===== src/rtl/dmac_pkg.sv =====
// Shared definitions for the burst DMA master: FSM state encoding and the
// burst-length selection rule.
package dmac_pkg;

  typedef enum logic [1:0] {
    ST_IDLE = 2'd0,
    ST_CALC = 2'd1,
    ST_ADDR = 2'd2,
    ST_DATA = 2'd3
  } state_t;

  // Smallest of the words still to move, the longest burst the bus allows and
  // the words left before the next address boundary. Wide operands keep the
  // function independent of the instantiating module's parameters.
  function automatic logic [63:0] burst_len(
    input logic [63:0] remaining,
    input logic [63:0] max_len,
    input logic [63:0] to_boundary
  );
    logic [63:0] m;
    m = (remaining < max_len) ? remaining : max_len;
    return (m < to_boundary) ? m : to_boundary;
  endfunction

endpackage


===== src/rtl/dmac_burst_len_calc.sv =====
// Combinational burst-length calculator: given the current word-aligned
// address offset inside a boundary window and the words remaining, returns
// the number of beats for the next burst.
module dmac_burst_len_calc #(
  parameter int W_BOUNDARY_A   = 12,
  parameter int MAX_BURST_LEN  = 256,
  parameter int W_SIZE         = 32,
  parameter int ADDRMASK_WIDTH = 2,
  parameter int W_LEN          = 9
) (
  input  logic [W_BOUNDARY_A-1:0] addr_low,
  input  logic [W_SIZE-1:0]       remaining,
  output logic [W_LEN-1:0]        len
);
  import dmac_pkg::*;

  logic [63:0] to_boundary;
  logic [63:0] len_full;
  logic        unused_len_hi;

  // Words until the boundary, then the three-way minimum.
  always_comb begin
    to_boundary = ((64'd1 << W_BOUNDARY_A) - 64'(addr_low)) >> ADDRMASK_WIDTH;
    len_full    = burst_len(64'(remaining), 64'(MAX_BURST_LEN), to_boundary);
  end

  // The result never exceeds MAX_BURST_LEN, so the upper bits are always zero.
  assign len           = len_full[W_LEN-1:0];
  assign unused_len_hi = ^len_full[63:W_LEN];

endmodule


===== src/rtl/dmac_burst_master.sv =====
// Burst DMA master: splits a word-count transfer request into AXI-style
// bursts that never cross a 2^W_BOUNDARY_A byte boundary, moving data
// between a local stream and the write (AW/W) or read (AR/R) channels.
module dmac_burst_master #(
  parameter int W_D           = 32,
  parameter int W_EXT_A       = 32,
  parameter int W_BOUNDARY_A  = 12,
  parameter int MAX_BURST_LEN = 256,
  parameter int W_SIZE        = 32,
  localparam int ADDRMASK_WIDTH = $clog2(W_D / 8),
  localparam int W_BLEN         = $clog2(MAX_BURST_LEN)
) (
  input  logic               CLK,
  input  logic               RST,
  input  logic               req_valid,
  output logic               req_ready,
  input  logic               req_write,
  input  logic [W_EXT_A-1:0] req_addr,
  input  logic [W_SIZE-1:0]  req_size,
  output logic               awvalid,
  output logic [W_EXT_A-1:0] awaddr,
  output logic [W_BLEN-1:0]  awlen,
  input  logic               awready,
  output logic               wvalid,
  output logic [W_D-1:0]     wdata,
  output logic               wlast,
  input  logic               wready,
  output logic               arvalid,
  output logic [W_EXT_A-1:0] araddr,
  output logic [W_BLEN-1:0]  arlen,
  input  logic               arready,
  input  logic               rvalid,
  input  logic [W_D-1:0]     rdata,
  output logic               rready,
  input  logic               src_valid,
  input  logic [W_D-1:0]     src_data,
  output logic               src_ready,
  output logic               dst_valid,
  output logic [W_D-1:0]     dst_data,
  input  logic               dst_ready
);
  import dmac_pkg::*;

  // Beat counts must hold MAX_BURST_LEN itself, hence one extra bit.
  localparam int W_LEN = W_BLEN + 1;
  localparam logic [W_EXT_A-1:0] ADDR_MASK =
    ~((W_EXT_A'(1) << ADDRMASK_WIDTH) - W_EXT_A'(1));

  state_t             state_reg;
  logic               req_ready_reg;
  logic               awvalid_reg;
  logic               arvalid_reg;
  logic               write_reg;
  logic [W_EXT_A-1:0] addr_reg;
  logic [W_SIZE-1:0]  remaining_reg;
  logic [W_LEN-1:0]   len_reg;
  logic [W_BLEN-1:0]  alen_reg;
  logic [W_LEN-1:0]   beat_cnt_reg;

  logic [W_LEN-1:0]   calc_len;
  logic               data_wr;
  logic               data_rd;
  logic               beat;
  logic               last_beat;

  dmac_burst_len_calc #(
    .W_BOUNDARY_A  (W_BOUNDARY_A),
    .MAX_BURST_LEN (MAX_BURST_LEN),
    .W_SIZE        (W_SIZE),
    .ADDRMASK_WIDTH(ADDRMASK_WIDTH),
    .W_LEN         (W_LEN)
  ) u_len_calc (
    .addr_low (addr_reg[W_BOUNDARY_A-1:0]),
    .remaining(remaining_reg),
    .len      (calc_len)
  );

  assign data_wr   = (state_reg == ST_DATA) && write_reg;
  assign data_rd   = (state_reg == ST_DATA) && !write_reg;
  assign beat      = data_wr ? (src_valid && wready) : (data_rd && rvalid && dst_ready);
  assign last_beat = (beat_cnt_reg == len_reg - W_LEN'(1));

  // Request / address / burst sequencing with registered handshake outputs.
  always_ff @(posedge CLK) begin
    if (RST) begin
      state_reg     <= ST_IDLE;
      req_ready_reg <= 1'b1;
      awvalid_reg   <= 1'b0;
      arvalid_reg   <= 1'b0;
      write_reg     <= 1'b0;
      addr_reg      <= '0;
      remaining_reg <= '0;
      len_reg       <= '0;
      alen_reg      <= '0;
      beat_cnt_reg  <= '0;
    end else begin
      case (state_reg)
        ST_IDLE: begin
          if (req_valid) begin
            write_reg     <= req_write;
            addr_reg      <= req_addr & ADDR_MASK;
            remaining_reg <= req_size;
            req_ready_reg <= 1'b0;
            state_reg     <= ST_CALC;
          end
        end
        ST_CALC: begin
          if (remaining_reg == '0) begin
            req_ready_reg <= 1'b1;
            state_reg     <= ST_IDLE;
          end else begin
            len_reg      <= calc_len;
            alen_reg     <= W_BLEN'(calc_len - W_LEN'(1));
            beat_cnt_reg <= '0;
            awvalid_reg  <= write_reg;
            arvalid_reg  <= !write_reg;
            state_reg    <= ST_ADDR;
          end
        end
        ST_ADDR: begin
          if ((awvalid_reg && awready) || (arvalid_reg && arready)) begin
            awvalid_reg <= 1'b0;
            arvalid_reg <= 1'b0;
            state_reg   <= ST_DATA;
          end
        end
        ST_DATA: begin
          if (beat) begin
            beat_cnt_reg <= beat_cnt_reg + W_LEN'(1);
            if (last_beat) begin
              addr_reg      <= addr_reg + (W_EXT_A'(len_reg) << ADDRMASK_WIDTH);
              remaining_reg <= remaining_reg - W_SIZE'(len_reg);
              if (remaining_reg == W_SIZE'(len_reg)) begin
                req_ready_reg <= 1'b1;
                state_reg     <= ST_IDLE;
              end else begin
                state_reg <= ST_CALC;
              end
            end
          end
        end
        default: state_reg <= ST_IDLE;
      endcase
    end
  end

  assign req_ready = req_ready_reg;
  assign awvalid   = awvalid_reg;
  assign arvalid   = arvalid_reg;
  assign awaddr    = addr_reg;
  assign araddr    = addr_reg;
  assign awlen     = alen_reg;
  assign arlen     = alen_reg;

  // Data-phase pass-throughs; every strobe is gated off outside DATA.
  assign wvalid    = data_wr && src_valid;
  assign wdata     = src_data;
  assign wlast     = data_wr && last_beat;
  assign src_ready = data_wr && wready;
  assign dst_valid = data_rd && rvalid;
  assign dst_data  = rdata;
  assign rready    = data_rd && dst_ready;

endmodule


===== config.mk =====
export PLATFORM = asap7
export DESIGN_NAME = dmac_burst_master
export DESIGN_NICKNAME = d
export VERILOG_FILES = /design/src/rtl/dmac_pkg.sv /design/src/rtl/dmac_burst_len_calc.sv /design/src/rtl/dmac_burst_master.sv
export SDC_FILE = /design/constraint.sdc
export NUM_CORES = 1
export LEC_CHECK = 0
export BUFFER_PORTS_ARGS = -buffer_cell BUFx4_ASAP7_75t_R
export CORE_MARGIN = 1.5
export CORE_UTILIZATION = 55
export CORNER = TC
export DETAILED_ROUTE_END_ITERATION = 8
export GPL_TIMING_DRIVEN = 0
export PLACE_DENSITY = 0.88
export SLEW_MARGIN = 15
export SYNTH_ARGS = -nofsm -noshare
export SYNTH_HDL_FRONTEND = slang
export SYNTH_SLANG_ARGS = --single-unit
export TNS_END_PERCENT = 10

===== constraint.sdc =====
# times in ps, capacitances in fF
create_clock -name CLK -period 770 [get_ports CLK]
set_clock_uncertainty 15 [all_clocks]
set_input_delay 154 -clock CLK [delete_from_list [all_inputs] [get_ports CLK]]
set_output_delay 154 -clock CLK [all_outputs]
set_load 2 [all_outputs]

=== Word level (Yosys, flattened, before mapping) ===
Index checks and enable logic that the tools add are counted.

* Add/sub/neg operators: 6
* Order comparisons: 2
* Equal/unequal tests: 12
* Multiplexer cells: 32
* Bitwise logic cells: 1
* Reduce and logical (&&, ||, !) cells: 26

{| class="wikitable"
|+ Operators by type and width
! kind !! number
|-
| 2-to-1 mux 32 bit || 7
|-
| one-hot mux 32 bit (2 select lines) || 2
|-
| less-than comparator 32 x 62 -> 1 bit || 1
|-
| adder 32 x 11 -> 32 bit || 1
|-
| == test 32 x 9 -> 1 bit || 1
|-
| logical NOT 32 bit || 1
|-
| less-than comparator 32 x 9 -> 1 bit (second input constant) || 1
|-
| subtractor 32 x 9 -> 32 bit || 1
|-
| 2-to-1 mux 9 bit || 3
|-
| one-hot mux 9 bit (2 select lines) || 1
|-
| subtractor 13 x 12 -> 14 bit (first input constant) || 1
|-
| != test 2 bit (second input constant) || 6
|-
| logical AND 1 bit || 11
|-
| 2-to-1 mux 1 bit || 10
|-
| 2-to-1 mux 2 bit || 5
|-
| adder 9 x 1 -> 9 bit (second input constant) || 1
|-
| == test 9 bit || 1
|-
| subtractor 9 x 1 -> 9 bit (second input constant) || 1
|-
| one-hot mux 2 bit (4 select lines) || 1
|-
| AND reduction 4 bit || 2
|-
| subtractor 8 x 1 -> 8 bit (second input constant) || 1
|-
| AND reduction 3 bit || 2
|-
| AND reduction 6 bit || 1
|-
| nonzero test 2 bit || 3
|-
| 11 further kinds || 14
|}

* Register bits after elaboration: 96
* Input bits: 138
* Logic and storage cells: 89

=== Logic depth before layout (Yosys ltp) ===
Gate-level depths: netlist of run 1.

* Word-level depth: 7
* Gate-level depth with buffers: 15
* Gate-level depth less buffers: 14

=== Cells and area by module ===
A second synthesis of run 1 with hierarchy kept.

* Cells, all modules: 1128
* Area, all modules: 128.260 um^2

{| class="wikitable"
|+ By module, submodules not included
! module !! instances !! cells each !! area an instance (um^2) !! sequential area each (um^2)
|-
| dmac_burst_master || 1 || 998 || 115.022 || 27.410
|-
| dmac_burst_len_calc || 1 || 130 || 13.239 || 0.000
|}

=== Least setup slack after synthesis of run 1 ===
OpenSTA, ideal clock, no wires.

* Path kind: register to register
* From: register len_reg[0]
* To: register remaining_reg[27]
* Library setup time: 17.9 ps
* Arrival time: 451.6 ps
* Required time: 737.1 ps
* Path slack: 285.6 ps
* Stages on the path, launching flop included: 16
* Buffers on the path: 1
* Clock period less this slack: 484.4 ps
* Path through: DFFHQNx1 BUFx2 INVx1 AND2x2 FAx1 INVx1 FAx1 MAJx2 MAJx2 MAJx2 AOI21x1 OA21x2 AND4x1 AND4x1 OA21x2 OA21x2

* Longest elaborated chain between the ends: 4

{| class="wikitable"
|+ RTL lines
! element !! line !! RTL
|-
| start: declaration || dmac_burst_master.sv:56 || <nowiki>logic [W_LEN-1:0] len_reg;</nowiki>
|-
| start signal: assignment || dmac_burst_master.sv:112 || <nowiki>len_reg <= calc_len;</nowiki>
|-
| subtractor 32 x 9 -> 32 bit or subtractor 9 x 1 -> 9 bit (tied branches) || dmac_burst_master.sv:132, dmac_burst_master.sv:81 ||
|-
| 2-to-1 mux 32 bit or == test 9 bit (tied branches) || dmac_burst_master.sv:130, dmac_burst_master.sv:81 ||
|-
| 2-to-1 mux 32 bit or != test 2 bit (tied branches) || - ||
|-
| one-hot mux 32 bit (2 select lines) or AND reduction 4 bit (tied branches) || - ||
|-
| end signal: assignment || dmac_burst_master.sv:102 || <nowiki>remaining_reg <= req_size;</nowiki>
|-
| end signal: assignment || dmac_burst_master.sv:132 || <nowiki>remaining_reg <= remaining_reg - W_SIZE'(len_reg);</nowiki>
|-
| end: declaration || dmac_burst_master.sv:55 || <nowiki>logic [W_SIZE-1:0] remaining_reg;</nowiki>
|}

Several ways; a longest one is shown, not always the timed one. The select of a mux whose other input is x is not followed.
A chain may end at the register's enable or synchronous reset.

=== Worst setup path in the final report of run 1 ===
* From: register len_reg[2]
* To: output wlast

* Longest elaborated chain between the ends: 3

{| class="wikitable"
|+ RTL lines
! element !! line !! RTL
|-
| subtractor 9 x 1 -> 9 bit || dmac_burst_master.sv:81 || <nowiki>assign last_beat = (beat_cnt_reg == len_reg - W_LEN'(1));</nowiki>
|-
| == test 9 bit || dmac_burst_master.sv:81 ||
|-
| logical AND 1 bit || dmac_burst_master.sv:158 || <nowiki>assign wlast = data_wr && last_beat;</nowiki>
|-
| end: declaration || dmac_burst_master.sv:26 || <nowiki>output logic wlast,</nowiki>
|}

Every way passes these cells.

==> results.md, run 1 <==
* I/O pins at 290
* Layout Cells excl Fill at 1397
* Cell mode on critical path: AND4x1
* Gr usage total at 12.7%
* Final setup fails at 0
* Internal Dissipation at 0.582 mW
* Crit path arrival time at 417 ps
* Peak VDD IR at 0.00279 V
* CP endpoint kind: output port
* Syn Std Cell Area at 119 µm²
* Final TNS setup at 0 ps
* Status: finished clean
* Crit path max-delay cell type: DFFHQNx1
* Psw at 0.402 mW
* Final core occ at 68.9%
* Count of different cell masters after synthesis at 44
* Leak Pwr at 142 nW
* HP Start: arlen[1]
* Syn-to-layout area delta at 23.5%
* Post-synthesis sequential area ratio at 23.0%
* CTS-repair resized insts at 0
* Clk buf depth at 2
* Largest net degree at the start of global routing at 16
* RSZ-0062 raised after global routing: no
* Startpoint types: flop
* Yosys warns at 1
* Pwr Density at 6670 nW/µm²
* Clock Sink Count at 94
* Sw Ratio at 40.8%
* Max reg flops at 32
* Height of the die at 17.7 µm
* Seq cells post-synth at 94
* Drt pass-1 iters at 4
* Cell Chain, Critical Path: BUFx2 -> AND4x1 -> AND4x1 -> XNOR2x2 -> OR3x1 -> OA21x2 -> OR4x1 -> INVx1 -> BUFx4
* Yosys top cell area share at 23.0%
* First-pass GRT wire length at 5.20 mm
* Ant diodes at 0
* Total Die Area at 314 µm²
* FF-to-FF Start: len_reg[1]
* Clock power share at 11.6%
* Final Slew Violations at 0
* Logic gate share of total power at 65.2%
* Core ar. at 214 µm²
* Seq pwr share at 23.1%
* Final HPWL DP at 2.72 mm
* Worst-margin pin slew at 97.5 ps
* Initial DRC count at 223
* Post-Syn Instances at 1051
* Hold_ws at 49.0 ps
* Worst Path Class, Setup: flop to output port
* Worst-path clk slew at 29 ps
* Largest stage delay, worst path at 53 ps
* FF-to-FF path depth at 14
* Capture point of the worst reg-to-reg path: remaining_reg[27]
* Share of cells above drive strength 1 at 51.7%
* WL final at 3.41 mm
* Main area contributors after synthesis: DFFHQNx1 (23%), BUFx2 (10%), XNOR2x2 (5.4%)
* Hold Vio Cnt, Final at 0
* Vias per inst at 7.74
* GR Overflow Total at 0
* Crit path buf inv count at 3
* Row count at 54
* TritonCTS buffer count at 9
* Pwr Total at 0.984 mW
* H-tree Lvls at 3
* Crit-path max FO at 9
* Vias in the first global route at 9916
* Period utilisation layout at 76.2%
* Reg2reg setup slack at 239 ps
* Via count at 10800
* Relative slew slack at 69.5%
* CP top delay family: simple AND/OR/NAND/NOR gates
* # DRC at 0
* WHS Path Cells at 2
* CP Data Required Time at 601 ps
* CTS root buffer: BUFx4
* Achievable Freq at 1710 MHz
* Synth Area per Inst at 0.114 µm²
* Max_cap viols at 0
* Fin crit period at 586 ps
* Setup repair bufs after CTS at 0
* Placed cells at 1381
* Avg WL per Cell at 2.44 µm
* Skew-Pair Late Insertion Delay at 69 ps
* HP Class: flop to flop
* Post-DRT Antenna Nets at 0
* Cell taking the most area after synthesis: DFFHQNx1
* Post-CTS Hold Fix Bufs at 0
* GP Congestion at 0.610
* CTS tree: built
* Initial Utilization at 55.7%
* Hold endpoint: arlen[1]
* Ys async rst share at 0%
* Die W at 17.7 µm
* Prevailing post-synth register cell: DFFHQNx1
* Nets at 1425
* Port bufs at 219
==> worst reg2reg max path: stages (launching register included) <==
cell      delay (ps)
DFFHQNx1          52
BUFx2             35
INVx1             40
FAx1              41
INVx1             23
FAx1              30
MAJx2             39
MAJx2             31
MAJx2             29
AOI21x1           17
OA21x2            37
AND4x1            55
AND4x1            37
OA21x2            22
OA21x2            20
==> area by class of cell <==
cell class	count	area [µm²]
clock buffers	15	2.35
repair buffers	219	22.4
clock inverters	1	0.117
well taps	108	3.15
inverters	98	4.29
multi-input cells	681	74.3
plain buffers	177	13.3
fillers	1177	66.7
tie cells	4	0.175
flip-flops and latches	94	27.4
==> through the flow <==
stage	cell area (µm²)	worst slack, ps
global route	147	170
detailed placement	145	242
floorplan	119	286
finish	147	184
CTS	147	185
global placement	145	247
==> synthesized netlist by cell type, types with 6 or more instances <==
library cell	count
AND2x2	63
AND3x1	46
AND4x1	32
AO21x1	69
AO221x1	7
AO22x1	15
AO32x1	19
AOI211x1	13
AOI21x1	25
BUFx2	167
DFFHQNx1	94
INVx1	98
MAJx2	17
NAND2x1	57
NOR2x1	29
OA211x2	38
OA21x2	39
OAI21x1	27
OAI22x1	6
OR2x2	26
OR3x1	48
OR4x1	11
XNOR2x2	40
XOR2x2	16
==> worst max-delay path by stage <==
stage	cells after the start	to	slack (ps)	start
3_5_place_dp	14	remaining_reg[31]	242	len_reg[1]
3_3_place_gp	14	remaining_reg[27]	247	len_reg[1]
4_1_cts	9	wlast	185	len_reg[3]
5_1_grt	9	wlast	170	len_reg[3]
6_report	9	wlast	184	len_reg[2]
2_1_floorplan	15	remaining_reg[27]	286	len_reg[0]
==> metal layers <==
metal	wire length [µm]	vias up	GRT usage, %
M5	179	6	4.15
M7	0	-	0
M4	529	230	4.80
M2	1060	5477	26.9
M3	1640	1115	25.8
M6	5	2	0
M1	-	3979	-
==> power by group through the flow <==
stage          Sequential (mW)  Clock [mW]  Combinational, mW
2_1_floorplan            0.229           0              0.508
3_5_place_dp             0.234           0              0.632
6_report                 0.228       0.114              0.642
4_1_cts                  0.227       0.114              0.635
5_1_grt                  0.230       0.117              0.663
3_3_place_gp             0.234           0              0.627
==> cell usage in the layout (no fill, tap or decap), types with 3 or more instances in the layout <==
master / instances
INVx1: 98
BUFx2: 167
DFFHQNx1: 94
OAI21x1: 27
AOI21x1: 25
OA21x2: 39
OAI22x1: 6
AOI22x1: 5
OR2x2: 26
BUFx6f: 3
FAx1: 3
TIELOx1: 4
AO221x1: 7
NOR3x1: 4
AND3x1: 46
OA211x2: 38
NOR2x1: 29
AOI211x1: 13
OA22x2: 5
AO32x1: 19
NAND3x1: 3
OR5x1: 4
XNOR2x2: 40
BUFx4: 228
OR4x1: 11
OA31x2: 3
XOR2x2: 16
MAJx2: 17
BUFx4f: 5
BUFx3: 5
AO21x1: 69
AO22x1: 15
AND4x1: 32
OR3x1: 48
AND2x2: 63
NAND2x1: 57
==> logic make-up after synthesis <==
kind of cell,after synthesis,share of synthesized area (%)
compound gates,274,26.5
simple gates,330,25.7
buf+inv,275,14.7
flops,94,23.0
xor+xnor,57,7.67
other cells,1,0.0366
fa+ha+maj,20,2.38
(Power assumes the default switching activity.)
==> run 2, diff against run 1 <==
--- a/config.mk
+++ b/config.mk
@@ -5,13 +5,14 @@
 export SDC_FILE = /design/constraint.sdc
 export NUM_CORES = 1
 export LEC_CHECK = 0
+export ABC_AREA = 1
 export BUFFER_PORTS_ARGS = -buffer_cell BUFx4_ASAP7_75t_R
 export CORE_MARGIN = 1.5
 export CORE_UTILIZATION = 55
 export CORNER = TC
 export DETAILED_ROUTE_END_ITERATION = 8
 export GPL_TIMING_DRIVEN = 0
-export PLACE_DENSITY = 0.88
+export PLACE_DENSITY = 0.87
 export SLEW_MARGIN = 15
 export SYNTH_ARGS = -nofsm -noshare
 export SYNTH_HDL_FRONTEND = slang
==> constraint.sdc (replaced) <==
# times in ps, capacitances in fF
create_clock -name CLK -period 540 [get_ports CLK]
set_clock_uncertainty 15 [all_clocks]
set_input_delay 108 -clock CLK [delete_from_list [all_inputs] [get_ports CLK]]
set_output_delay 108 -clock CLK [all_outputs]
set_load 2 [all_outputs]
==> results.md, run 2 <==
* Ant diodes at 0
* Count of different cell masters after synthesis at 43
* Initial Utilization at 55.8%
* Worst Path Class, Setup: flop to output port
* Sw Ratio at 47.6%
* Yosys top cell area share at 21.3%
* GR Overflow Total at 0
* Clock power share at 7.0%
* Synth top cells by count: BUFx2 (150), INVx1 (144), NAND2x1 (114), NOR2x1 (112), DFFHQNx1 (94)
* Peak VDD IR at 0.00467 V
* TritonCTS buffer count at 9
* Placed cells at 1513
* Skew-Pair Late Insertion Delay at 71 ps
* Final HPWL DP at 2.83 mm
* HP Start: araddr[18]
* Cell mode on critical path: NOR2x1
* FF-to-FF Start: remaining_reg[12]
* Seq pwr share at 19.4%
* Fin crit period at 524 ps
* Final setup fails at 0
* Pwr Density at 13100 nW/µm²
* Max reg flops at 32
* Vias in the first global route at 10200
* Hold Vio Cnt, Final at 0
* CTS tree: built
* M4 usage at 5.21%
* Core ar. at 230 µm²
* Crit path max-delay cell type: DFFHQNx1
* Cell Chain, Critical Path: INVx1 -> OA21x2 -> NOR2x1 -> XOR2x2 -> AO21x1 -> OR3x1 -> NOR2x1 -> AND5x1 -> BUFx4
* Crit-path max FO at 5
* Psw at 0.974 mW
* GP Congestion at 0.617
* Startpoint types: flop
* HP Class: flop to flop
* # DRC at 0
* Commonest non-fill, non-tap cell in the layout: BUFx4
* Multi-input logic area at 83.1 µm²
* Largest net degree at the start of global routing at 17
* Initial DRC count at 139
* First-pass GRT wire length at 5.31 mm
* I/O pins at 290
* Most used routing layer: M2
* Internal Dissipation at 1.07 mW
* Most common cell in the netlist: BUFx2
* Most frequent cells in the layout: BUFx4 (227), BUFx2 (149), INVx1 (143), NAND2x1 (114), NOR2x1 (112)
* Gr usage total at 12.2%
* Sequential cell area at 27.4 µm²
* H-tree Lvls at 3
* Worst-path clk slew at 30 ps
* RSZ-0062 raised after global routing: no
* Row count at 56
* Period utilisation layout at 97.1%
* Ys async rst share at 0%
* Post-Syn Instances at 1180
* Pre-CTS setup slack at 14.5 ps
* Avg WL per Cell at 2.25 µm
* Clock Sink Count at 94
* Main area contributors after synthesis: DFFHQNx1 (21%), BUFx2 (8.5%), NAND2x1 (7.8%)
* PnR worst setup slack at 15.5 ps
* CP Data Required Time at 417 ps
* Syn Std Cell Area at 128 µm²
* CP endpoint kind: output port
* Layout Cells excl Fill at 1533
* Drt pass-1 iters at 4
* Prevailing post-synth register cell: DFFHQNx1
* Synth Area per Inst at 0.109 µm²
* Via count at 10800
* GR Util M3 at 25.0%
* Layout fillers at 1292
* CTS root buffer: BUFx4
* Vias per inst at 7.07
* Syn-to-layout area delta at 22.1%
* Leak Pwr at 146 nW
* Nets at 1557
* Largest stage delay, worst path at 78 ps
* Post-DRT Antenna Nets at 0
* Worst-margin pin slew at 79.7 ps
* Final core occ at 68.1%
* Status: finished clean
* Logic gate share of total power at 73.6%
* CP top delay family: simple AND/OR/NAND/NOR gates
* Final TNS setup at 0 ps
* Height of the die at 18.3 µm
* Cell taking the most area after synthesis: DFFHQNx1
* Share of cells above drive strength 1 at 44.8%
* Final Slew Violations at 0
* Port bufs at 218
* Crit path arrival time at 401 ps
* Post-synthesis sequential area ratio at 21.3%
* WL final at 3.45 mm
* Yosys warns at 1
* Die W at 18.3 µm
* Total Die Area at 334 µm²
* Worst setup startpoint: len_reg[1]
* Max_cap viols at 0
* M2 usage at 25.7%
* Seq cells post-synth at 94
* Crit path buf inv count at 2
* Relative slew slack at 75.1%
* Achievable Freq at 1910 MHz
* Clk buf depth at 2
==> run 2: changes by cell type in the layout (fill, tap and decap cells not counted), sizes merged, moves of 28 or more <==
cell,previous run,this run
INV,99,151
NAND2,58,127
NOR2,29,116
AOI21,25,62
AND4,34,2
OA21,39,89
OA211,38,4
XNOR2,41,13
==> run 2: power groups by stage <==
stage | sequential (mW) | combinational (mW) | clock [mW]
3_5_place_dp | 0.406 | 1.49 | 0
3_3_place_gp | 0.405 | 1.48 | 0
6_report | 0.397 | 1.51 | 0.143
5_1_grt | 0.401 | 1.57 | 0.149
4_1_cts | 0.396 | 1.50 | 0.144
2_1_floorplan | 0.395 | 1.23 | 0
==> run 2: logic make-up after synthesis <==
kind of cell    after synthesis  share of synthesized area [%]
buf+inv                     302                           13.9
xor+xnor                     51                           6.37
simple gates                422                           32.0
flops                        94                           21.3
fa+ha+maj                     5                          0.681
compound gates              305                           25.6
other cells                   1                         0.0341
==> run 2: layout make-up <==
class	count	area share (%)
well taps	112	2.08
clock buffers	12	1.07
repair buffers	222	14.5
flip-flops and latches	94	17.5
plain buffers	154	7.23
tie cells	4	0.112
multi-input cells	783	53.0
clock inverters	4	0.391
inverters	148	4.18
==> run 2: worst paths after layout <==
path	to	slack (ps)	cells after the start
worst min register to register	araddr[18]	45	1
worst max-delay path	wlast	16	9
worst max register to register	arlen[7]	19	16
worst min-delay path	araddr[18]	45	1
==> run 2: per-layer routing <==
layer	up-vias	wire [µm]
M7	-	0
M6	0	0
M3	923	1640
M4	177	509
M1	4168	-
M2	5570	1150
M5	0	158
==> run 2: per-stage QoR <==
step	power (mW)	cell area, µm²	hold slack (ps)
after floorplan	1.62	129	40.6
after global placement	1.88	154	43.6
after detailed placement	1.90	154	45.6
after CTS	2.04	156	45.1
after global routing	2.12	157	45.8
final	2.05	157	45.2
==> run 2: what timing repair did <==
| action | 4_1_cts | 5_1_grt |
|---|---|---|
| hold buffers | 0 | 0 |
| setup buffers | 0 | 4 |
| gates resized for setup | 0 | 3 |
| endpoints found under the setup margin | 0 | 6 |
